[src/rtl/mc_control_fsm.sv]
// Multicycle MIPS control FSM with a mem_req/mem_ready handshake, memory-wait timeout,
// R-type funct decode, bne/addi support, a sticky illegal-op fault state and a retire counter.
module mc_control_fsm #(
  parameter int MEM_TIMEOUT = 15,
  parameter int CNT_W       = 32
) (
  input  logic             clk,
  input  logic             reset,
  input  logic [5:0]       opcode,
  input  logic [5:0]       funct,
  input  logic             zero,
  input  logic             mem_ready,
  output logic             mem_req,
  output logic             mem_write,
  output logic             i_or_d,
  output logic             ir_write,
  output logic             pc_write,
  output logic [1:0]       pc_src,
  output logic             alu_src_a,
  output logic [1:0]       alu_src_b,
  output logic [2:0]       alu_op,
  output logic             reg_write,
  output logic             reg_dst,
  output logic             mem_toreg,
  output logic [3:0]       state,
  output logic             fault,
  output logic [CNT_W-1:0] instr_count
);

  localparam logic [3:0] S_FETCH  = 4'd0;
  localparam logic [3:0] S_DECODE = 4'd1;
  localparam logic [3:0] S_MEMADR = 4'd2;
  localparam logic [3:0] S_MEMRD  = 4'd3;
  localparam logic [3:0] S_MEMWB  = 4'd4;
  localparam logic [3:0] S_MEMWR  = 4'd5;
  localparam logic [3:0] S_EXEC   = 4'd6;
  localparam logic [3:0] S_RWB    = 4'd7;
  localparam logic [3:0] S_BRANCH = 4'd8;
  localparam logic [3:0] S_JUMP   = 4'd9;
  localparam logic [3:0] S_IEXEC  = 4'd10;
  localparam logic [3:0] S_IWB    = 4'd11;
  localparam logic [3:0] S_FAULT  = 4'd12;

  localparam logic [5:0] OP_RTYPE = 6'b000000;
  localparam logic [5:0] OP_LW    = 6'b100011;
  localparam logic [5:0] OP_SW    = 6'b101011;
  localparam logic [5:0] OP_BEQ   = 6'b000100;
  localparam logic [5:0] OP_BNE   = 6'b000101;
  localparam logic [5:0] OP_J     = 6'b000010;
  localparam logic [5:0] OP_ADDI  = 6'b001000;

  localparam logic [2:0] ALU_ADD = 3'b000;
  localparam logic [2:0] ALU_SUB = 3'b001;
  localparam logic [2:0] ALU_AND = 3'b010;
  localparam logic [2:0] ALU_OR  = 3'b011;
  localparam logic [2:0] ALU_SLT = 3'b100;

  // The wait counter never exceeds MEM_TIMEOUT-1, the last non-ready cycle before a fault.
  localparam int WAIT_W = $clog2(MEM_TIMEOUT + 1) + 1;
  localparam logic [WAIT_W-1:0] WAIT_LAST = (MEM_TIMEOUT > 0) ? WAIT_W'(MEM_TIMEOUT - 1) : '0;

  logic [3:0]        r_state;
  logic [WAIT_W-1:0] r_waitCnt;
  logic [CNT_W-1:0]  r_count;
  logic              r_fault;

  logic [3:0] w_nextState;
  logic       w_memState;
  logic       w_timeout;
  logic       w_retire;
  logic       w_functOk;
  logic [2:0] w_functOp;

  logic       w_memReq;
  logic       w_memWrite;
  logic       w_iOrD;
  logic       w_irWrite;
  logic       w_pcWrite;
  logic [1:0] w_pcSrc;
  logic       w_aluSrcA;
  logic [1:0] w_aluSrcB;
  logic [2:0] w_aluOp;
  logic       w_regWrite;
  logic       w_regDst;
  logic       w_memToReg;

  assign w_memState = (r_state == S_FETCH) || (r_state == S_MEMRD) || (r_state == S_MEMWR);
  assign w_timeout  = (MEM_TIMEOUT != 0) && w_memState && !mem_ready && (r_waitCnt == WAIT_LAST);
  assign w_retire   = (w_nextState == S_FETCH) && (r_state != S_FETCH);

  always_comb begin
    w_functOk = 1'b1;
    w_functOp = ALU_ADD;
    case (funct)
      6'b100000: w_functOp = ALU_ADD;
      6'b100010: w_functOp = ALU_SUB;
      6'b100100: w_functOp = ALU_AND;
      6'b100101: w_functOp = ALU_OR;
      6'b101010: w_functOp = ALU_SLT;
      default:   w_functOk = 1'b0;
    endcase
  end

  // A completing transfer takes priority over the timeout in the same cycle.
  always_comb begin
    w_nextState = r_state;
    case (r_state)
      S_FETCH: begin
        if (mem_ready)      w_nextState = S_DECODE;
        else if (w_timeout) w_nextState = S_FAULT;
      end
      S_DECODE: begin
        case (opcode)
          OP_RTYPE:     w_nextState = S_EXEC;
          OP_LW, OP_SW: w_nextState = S_MEMADR;
          OP_BEQ, OP_BNE: w_nextState = S_BRANCH;
          OP_J:         w_nextState = S_JUMP;
          OP_ADDI:      w_nextState = S_IEXEC;
          default:      w_nextState = S_FAULT;
        endcase
      end
      S_MEMADR: begin
        if (opcode == OP_LW)      w_nextState = S_MEMRD;
        else if (opcode == OP_SW) w_nextState = S_MEMWR;
        else                      w_nextState = S_FAULT;
      end
      S_MEMRD: begin
        if (mem_ready)      w_nextState = S_MEMWB;
        else if (w_timeout) w_nextState = S_FAULT;
      end
      S_MEMWR: begin
        if (mem_ready)      w_nextState = S_FETCH;
        else if (w_timeout) w_nextState = S_FAULT;
      end
      S_EXEC:   w_nextState = w_functOk ? S_RWB : S_FAULT;
      S_IEXEC:  w_nextState = S_IWB;
      S_MEMWB, S_RWB, S_BRANCH, S_JUMP, S_IWB: w_nextState = S_FETCH;
      S_FAULT:  w_nextState = S_FAULT;
      default:  w_nextState = S_FAULT;
    endcase
  end

  always_comb begin
    w_memReq   = 1'b0;
    w_memWrite = 1'b0;
    w_iOrD     = 1'b0;
    w_irWrite  = 1'b0;
    w_pcWrite  = 1'b0;
    w_pcSrc    = 2'b00;
    w_aluSrcA  = 1'b0;
    w_aluSrcB  = 2'b00;
    w_aluOp    = ALU_ADD;
    w_regWrite = 1'b0;
    w_regDst   = 1'b0;
    w_memToReg = 1'b0;
    case (r_state)
      S_FETCH: begin
        w_memReq  = 1'b1;
        w_aluSrcB = 2'b01;
        w_irWrite = mem_ready;
        w_pcWrite = mem_ready;
      end
      S_DECODE: w_aluSrcB = 2'b11;
      S_MEMADR: begin
        w_aluSrcA = 1'b1;
        w_aluSrcB = 2'b10;
      end
      S_MEMRD: begin
        w_memReq = 1'b1;
        w_iOrD   = 1'b1;
      end
      S_MEMWB: begin
        w_regWrite = 1'b1;
        w_memToReg = 1'b1;
      end
      S_MEMWR: begin
        w_memReq   = 1'b1;
        w_memWrite = 1'b1;
        w_iOrD     = 1'b1;
      end
      S_EXEC: begin
        w_aluSrcA = 1'b1;
        w_aluOp   = w_functOp;
      end
      S_RWB: begin
        w_regWrite = 1'b1;
        w_regDst   = 1'b1;
      end
      S_BRANCH: begin
        w_aluSrcA = 1'b1;
        w_aluOp   = ALU_SUB;
        w_pcSrc   = 2'b01;
        w_pcWrite = (opcode == OP_BNE) ? !zero : zero;
      end
      S_JUMP: begin
        w_pcWrite = 1'b1;
        w_pcSrc   = 2'b10;
      end
      S_IEXEC: begin
        w_aluSrcA = 1'b1;
        w_aluSrcB = 2'b10;
      end
      S_IWB: w_regWrite = 1'b1;
      default: ;
    endcase
  end

  // Wait counter restarts on every state change, so entry to a memory state always sees zero.
  always_ff @(posedge clk) begin
    if (!reset) begin
      r_state   <= S_FETCH;
      r_waitCnt <= '0;
      r_count   <= '0;
      r_fault   <= 1'b0;
    end else begin
      r_state <= w_nextState;
      if (w_nextState != r_state)
        r_waitCnt <= '0;
      else if (w_memState && !mem_ready)
        r_waitCnt <= r_waitCnt + WAIT_W'(1);
      if (w_retire)
        r_count <= r_count + CNT_W'(1);
      if (w_nextState == S_FAULT)
        r_fault <= 1'b1;
    end
  end

  assign mem_req     = w_memReq   && reset;
  assign mem_write   = w_memWrite && reset;
  assign ir_write    = w_irWrite  && reset;
  assign pc_write    = w_pcWrite  && reset;
  assign reg_write   = w_regWrite && reset;
  assign i_or_d      = w_iOrD;
  assign pc_src      = w_pcSrc;
  assign alu_src_a   = w_aluSrcA;
  assign alu_src_b   = w_aluSrcB;
  assign alu_op      = w_aluOp;
  assign reg_dst     = w_regDst;
  assign mem_toreg   = w_memToReg;
  assign state       = r_state;
  assign fault       = r_fault;
  assign instr_count = r_count;

endmodule
[config.mk]
export PLATFORM = asap7
export DESIGN_NAME = mc_control_fsm
export DESIGN_NICKNAME = d
export VERILOG_FILES = /design/src/rtl/mc_control_fsm.sv
export SDC_FILE = /design/constraint.sdc
export NUM_CORES = 1
export LEC_CHECK = 0
export ABC_AREA = 1
export CAP_MARGIN = 20
export CORE_MARGIN = 1
export CORE_UTILIZATION = 40
export CORNER = TC
export DETAILED_ROUTE_END_ITERATION = 12
export DONT_BUFFER_PORTS = 1
export GPL_TIMING_DRIVEN = 0
export SLEW_MARGIN = 20
export SYNTH_ARGS = -nofsm -noshare
export SYNTH_HDL_FRONTEND = slang
export SYNTH_SLANG_ARGS = --single-unit
[constraint.sdc]
# times in ps, capacitances in fF
create_clock -name clk -period 493 [get_ports clk]
set_clock_uncertainty 15 [all_clocks]
set_input_delay 98.6 -clock clk [delete_from_list [all_inputs] [get_ports clk]]
set_output_delay 98.6 -clock clk [all_outputs]
set_load 1 [all_outputs]
==> impl_metrics.env, run 1 <==
export IMPL_cp_required_ps=379
export IMPL_vias_per_cell=6.21
export IMPL_relSlewSlack_pct=71.2
export IMPL_drv_cap=0
export IMPL_clk_pin_slew_ps=23
export IMPL_first_global_vias=3511
export IMPL_tritoncts="done"
export IMPL_yosys_register_bits=42
export IMPL_track_usage_pct=6.62
export IMPL_cts_resized=0
export IMPL_place_detailed_hpwl_um=825
export IMPL_grt_busiest_layer="M3"
export IMPL_drc=0
export IMPL_powerDensity_nw_per_um2=4760
export IMPL_dpl_cell_area_sq_um=58.6
export IMPL_seqPwrFrac_pct=37.8
export IMPL_grt_max_degree=13
export IMPL_die_x_um=13.8
export IMPL_yosys_top_cells_area="DFFHQNx1 (22%), XOR2x2 (9.7%), NAND2x2 (8.8%)"
export IMPL_grt_setup_unrepaired="false"
export IMPL_gr_total_overflow=0
export IMPL_synth_top_cell_area_share_pct=21.9
export IMPL_p_switching_w=0.000120
export IMPL_fill_cells=708
export IMPL_fin_area_sq_um=59.3
export IMPL_yosysSeqAreaShare_pct=21.9
export IMPL_cts_root_buf="BUFx4"
export IMPL_fp_dieH_um=13.8
export IMPL_fmax_mhz=2450
export IMPL_finalNonFillerCells=552
export IMPL_hp_class="flop to flop"
export IMPL_peakVddDrop_v=0.00145
export IMPL_finalHoldViolCount=0
export IMPL_fin_nets=481
export IMPL_drt_iter0_markers=53
export IMPL_crit_arrival_ps=295
export IMPL_placement_io_buffers=0
export IMPL_vias=3429
export IMPL_synth_warnings=1
export IMPL_synthCells=458
export IMPL_rows=43
export IMPL_clkSinkCount=42
export IMPL_die_area_sq_um=191
export IMPL_placed_cells=544
export IMPL_crit_fanout=7
export IMPL_cts_setup_buffers=0
export IMPL_switching_share_pct=42.5
export IMPL_numCtsBuffers=5
export IMPL_grt_util_m2_pct=13.4
export IMPL_grt_pass1_wl_um=1680
export IMPL_place_congestion=0.528
export IMPL_wl_per_cell_um=1.83
export IMPL_yosys_most_used_dff="DFFHQNx1"
export IMPL_comb_power_share_pct=41.8
export IMPL_syn_to_final_growth_pct=5.77
export IMPL_fin_crit_sh_pct=82.9
export IMPL_insertedDiodeCount=0
export IMPL_drv_slew=0
export IMPL_routed_wirelength_um=1010
export IMPL_outcome="complete, no violations"
export IMPL_ctsLongestPathBuffers=2
export IMPL_synth_distinct_cells=34
export IMPL_synth_area_leader_cell="DFFHQNx1"
export IMPL_drive_above_1_share_pct=28.5
export IMPL_synth_nets=474
export IMPL_power_leakage_nw=51.8
export IMPL_grt_use_m4_pct=3.34
export IMPL_synthArstFlopShare_pct=0
export IMPL_setup_viol=0
export IMPL_insertion_delay_ps=57
export IMPL_tns_ps=0
export IMPL_syn_cell_area_sq_um=56.0
export IMPL_p_int_w=0.000162
export IMPL_start_kind="flop"
export IMPL_hold_buffers=0
export IMPL_crit_path_end_kind="output port"
export IMPL_start_util_pct=41.0
export IMPL_core_area_sq_um=137
export IMPL_drtPass1Iterations=3
export IMPL_grt_util_m3_pct=13.8
export IMPL_htree_levels=2
export IMPL_ant_nets=0
export IMPL_syn_area_per_cell_sq_um=0.122
export IMPL_worst_pin_slew_ps=92.2
export IMPL_clkPwrFrac_pct=20.4
export IMPL_fin_crit_ps=409
export IMPL_io_pins=69
export IMPL_critPathKind="flop to output port"
-- final cells by class --
cell class	instances	area [sq um]	share of cell area [%]
multi-input cells	324	38.3	64.6
flip-flops and latches	42	12.2	20.7
inverters	75	3.48	5.88
well taps	86	2.51	4.23
plain buffers	17	2.00	3.37
clock buffers	7	0.656	1.11
clock inverters	1	0.0729	0.123
-- cells by family after synthesis --
group                     synth area share (%)
xor gates and xnor gates                  10.6
DFF                                       21.9
buffers and inverters                     9.78
and+or+nand+nor                           38.8
AOI/OAI and AO/OA                         19.0
-- worst max-delay path, cell delays in order (launching register included) --
cell and delay (ps):
DFFHQNx1 81, INVx2 28, NOR2x2 25, AND2x2 27, INVx1 20, NOR2x1 21
AO221x1 35
-- worst paths after layout --
check / from / to / slack, ps / cells past startpoint
setup / recovery: state[0] / alu_op[0] / 84 / 6
hold / removal: fault / fault / 57 / 2
setup reg to reg: state[0] / instr_count[30] / 94 / 12
hold reg to reg: fault / fault / 57 / 2
-- flip-flops by register name, indices dropped and copies added, names as in the netlist --
signal and flops:
instr_count 32, fault 1, r_waitCnt 5, state 4
-- routing by layer --
| metal | vias up | share of wire [%] | wire length, um |
|---|---|---|---|
| M3 | 132 | 49 | 500 |
| M5 | 0 | 3.4 | 34 |
| M1 | 1441 | - | - |
| M4 | 39 | 10 | 104 |
| M2 | 1817 | 37 | 372 |
| M6 | 0 | 0 | 0 |
| M7 | - | 0 | 0 |
-- through the flow --
stage	hold WS (ps)	setup slack, ps	util, %	total power, W
floorplan	52.9	122	-	0.000218
global placement	57.7	93.7	42.8	0.000231
detailed placement	58.1	91.3	42.8	0.000231
CTS	58.2	80.4	43.4	0.000286
global route	59.0	69.3	43.4	0.000293
finish	56.6	84.2	43.4	0.000282
-- cells in the final DEF, fill, tap and decap left out, drive strengths merged --
cell type	n
AND2	18
AND3	14
AND4	3
AO21	4
AO22	1
AO221	1
AOI21	41
AOI22	1
BUF	24
DFFHQN	42
INV	76
NAND2	69
NAND3	14
NOR2	57
NOR3	11
OA21	4
OAI21	40
OR2	2
OR3	5
OR4	2
XNOR2	3
XOR2	34
-- synth_stat cells (4+ instances only) --
library cell   n
OAI21x1       40
NOR3x1         9
XOR2x2        34
DFFHQNx1      42
AOI21x1       41
NOR2x2         4
NOR2x1        53
NAND2x2       34
INVx1         70
OR3x1          5
BUFx2         11
AO21x1         4
OA21x2         4
AND2x2        17
NAND2x1       35
NAND3x1       12
AND3x1        14
-- power groups by stage --
stage,logic (W),registers [W],clock network (W)
after CTS,0.000120,0.000107,0.0000591
after detailed placement,0.000120,0.000111,0
after global routing,0.000124,0.000107,0.0000619
after floorplan,0.000107,0.000111,0
after global placement,0.000119,0.000111,0
final,0.000118,0.000107,0.0000575
Note: power is estimated with default switching activity, not from simulation.
==> inputs of run 2 (changes only) <==
--- a/config.mk
+++ b/config.mk
@@ -5,7 +5,7 @@
 export SDC_FILE = /design/constraint.sdc
 export NUM_CORES = 1
 export LEC_CHECK = 0
-export ABC_AREA = 1
+export ABC_AREA = 0
 export CAP_MARGIN = 20
 export CORE_MARGIN = 1
 export CORE_UTILIZATION = 40
==> constraint.sdc (replaced) <==
# times in ps, capacitances in fF
create_clock -name clk -period 390 [get_ports clk]
set_clock_uncertainty 15 [all_clocks]
set_input_delay 78 -clock clk [delete_from_list [all_inputs] [get_ports clk]]
set_output_delay 78 -clock clk [all_outputs]
set_load 1 [all_outputs]
==> impl_metrics.env, run 2 <==
export IMPL_outcome="finished, violations left"
export IMPL_violations="negative setup slack"
export IMPL_insertedDiodeCount=0
export IMPL_drc=0
export IMPL_placed_cells=426
export IMPL_ctsLongestPathBuffers=2
export IMPL_syn_cell_area_sq_um=40.4
export IMPL_place_congestion=0.541
export IMPL_core_area_sq_um=97.1
export IMPL_cp_required_ps=420
export IMPL_path_buf_inv=2
export IMPL_wl_per_cell_um=1.94
export IMPL_synth_distinct_cells=27
export IMPL_powerDensity_nw_per_um2=6010
export IMPL_synthCells=354
export IMPL_die_area_sq_um=145
export IMPL_grt_pass1_wl_um=1420
export IMPL_holdPathStages=2
export IMPL_switching_share_pct=31.1
export IMPL_hp_class="input port to flop"
export IMPL_crit_fanout=9
export IMPL_fill_cells=530
export IMPL_final_util_pct=47.6
export IMPL_p_int_w=0.000191
export IMPL_crit_chain="OR5x1 > OR5x1 > OR3x1 > BUFx3 > OR3x1 > OR4x1 > BUFx6f > OR4x1 > NAND2x1"
export IMPL_worstRegToRegCells=9
export IMPL_comb_power_share_pct=29.2
export IMPL_tritoncts="done"
export IMPL_final_setup_worst_slack_ps=-24.4
export IMPL_synth_most_common_cell="INVx1"
export IMPL_yosysSeqAreaShare_pct=30.3
export IMPL_largest_reg_flops=32
export IMPL_synth_nets=370
export IMPL_relSlewSlack_pct=81.3
export IMPL_finalHoldViolCount=0
export IMPL_drtPass1Iterations=4
export IMPL_routed_wirelength_um=885
export IMPL_cts_root_buf="BUFx2"
export IMPL_synth_common_cells="INVx1 (60), DFFHQNx1 (42), AND2x2 (30), AND3x1 (30), OR3x1 (25)"
export IMPL_fin_area_sq_um=46.2
export IMPL_vias=3203
export IMPL_syn_to_final_growth_pct=14.4
export IMPL_vias_per_cell=7.02
export IMPL_power_leakage_nw=46.3
export IMPL_start_kind="flop"
export IMPL_p_switching_w=0.0000865
export IMPL_drv_slew=0
export IMPL_placement_io_buffers=0
export IMPL_grt_max_degree=14
export IMPL_dpl_cell_area_sq_um=42.6
export IMPL_finalNonFillerCells=456
export IMPL_hold_buffers=0
export IMPL_die_x_um=12.1
export IMPL_syn_area_per_cell_sq_um=0.114
export IMPL_crit_family="simple AND/OR/NAND/NOR gates"
export IMPL_clkSinkCount=42
export IMPL_synth_top_cell_area_share_pct=30.3
export IMPL_synth_warnings=1
export IMPL_first_global_vias=3012
export IMPL_peakVddDrop_v=0.00163
export IMPL_drive_above_1_share_pct=34.9
export IMPL_track_usage_pct=7.32
export IMPL_crit_arrival_ps=445
export IMPL_yosys_top_cells_area="DFFHQNx1 (30%), AND2x2 (6.5%), AND3x1 (6.5%)"
export IMPL_yosys_register_bits=42
export IMPL_fin_crit_ps=414
export IMPL_gr_total_overflow=0
export IMPL_grt_setup_unrepaired="true"
export IMPL_fin_crit_sh_pct=106
export IMPL_fmax_mhz=2410
export IMPL_final_common_cell="INVx1"
export IMPL_place_detailed_hpwl_um=660
export IMPL_worst_pin_slew_ps=59.8
export IMPL_start_util_pct=41.6
export IMPL_drt_iter0_markers=90
export IMPL_clkPwrFrac_pct=22.9
export IMPL_htree_levels=2
export IMPL_drv_cap=0
export IMPL_clk_pin_slew_ps=41
export IMPL_io_pins=69
export IMPL_rows=36
export IMPL_mostFrequentLayoutCells="INVx1 (56), DFFHQNx1 (42), AND3x1 (30)"
export IMPL_synth_area_leader_cell="DFFHQNx1"
export IMPL_crit_path_end_kind="flop"
export IMPL_numCtsBuffers=5
export IMPL_insertion_delay_ps=56
export IMPL_synthArstFlopShare_pct=0
export IMPL_seqPwrFrac_pct=47.9
export IMPL_slowest_stage="DFFHQNx1"
export IMPL_fp_dieH_um=12.1
export IMPL_cp_depth=9
export IMPL_total_power_w=0.000278
export IMPL_yosys_most_used_dff="DFFHQNx1"
export IMPL_tns_ps=-450
export IMPL_setup_viol=31
export IMPL_critPathMaxStageDelay_ps=68
export IMPL_ant_nets=0
export IMPL_fin_nets=399
export IMPL_critPathKind="flop to flop"
[run 2: path summary, 6_finish.rpt]
| path | startpoint | end | slack, ps |
|---|---|---|---|
| min reg2reg | instr_count[31] | instr_count[31] | 53 |
| max | instr_count[1] | instr_count[21] | -24 |
| max reg2reg | instr_count[1] | instr_count[21] | -24 |
| min | reset | instr_count[10] | 4 |
[run 2: cells by family (layout without fill, tap and decap cells)]
kind of cell,Yosys count,count (layout),synth area share (%)
AOI/OAI and AO/OA,72,72,19.7
buffers and inverters,76,106,9.64
and+or+nand+nor,148,148,34.0
xor gates and xnor gates,16,16,6.35
DFF,42,42,30.3
[run 2: cell type report]
class / instances / area [sq um] / area share (%)
clock buffer: 6 / 0.481 / 1.04
clock inverter: 2 / 0.146 / 0.316
sequential: 42 / 12.2 / 26.5
tap: 72 / 2.10 / 4.54
buffer: 15 / 1.56 / 3.38
timing repair buffer: 23 / 2.42 / 5.24
multi-input combinational: 236 / 24.5 / 53.1
inverter: 60 / 2.71 / 5.87
[run 2: metal layers]
| layer | GRT usage [%] | wire length [um] | part of all wire [%] | vias up |
|---|---|---|---|---|
| M2 | 15.5 | 326 | 37 | 1688 |
| M4 | 3.42 | 93 | 11 | 44 |
| M6 | 0 | 0 | 0 | 0 |
| M5 | 1.80 | 34 | 3.8 | 0 |
| M7 | 0 | 0 | 0 | - |
| M3 | 14.8 | 430 | 49 | 193 |
| M1 | - | - | - | 1278 |
[run 2: power groups by stage]
stage          Combinational [W]   Clock, W  Sequential, W
6_report               0.0000811  0.0000636       0.000133
5_1_grt                0.0000851  0.0000676       0.000133
4_1_cts                0.0000752  0.0000645       0.000133
3_5_place_dp           0.0000648          0       0.000139
3_3_place_gp           0.0000649          0       0.000139
2_1_floorplan          0.0000571          0       0.000139
[run 2: what timing repair did]
action,CTS,global route
cloned,1,1
gates resized for setup,17,9
setup buffers,15,6
pin swaps,16,16
setup endpoints to repair,31,33
[run 2: through the flow]
stage | setup slack [ps] | hold WS [ps]
final | -24.4 | 3.93
after global routing | -35.6 | 2.35
after CTS | -26.7 | 3.56
after detailed placement | -74.1 | 54.6
after global placement | -73.3 | 54.6
after floorplan | -49.5 | 51.9
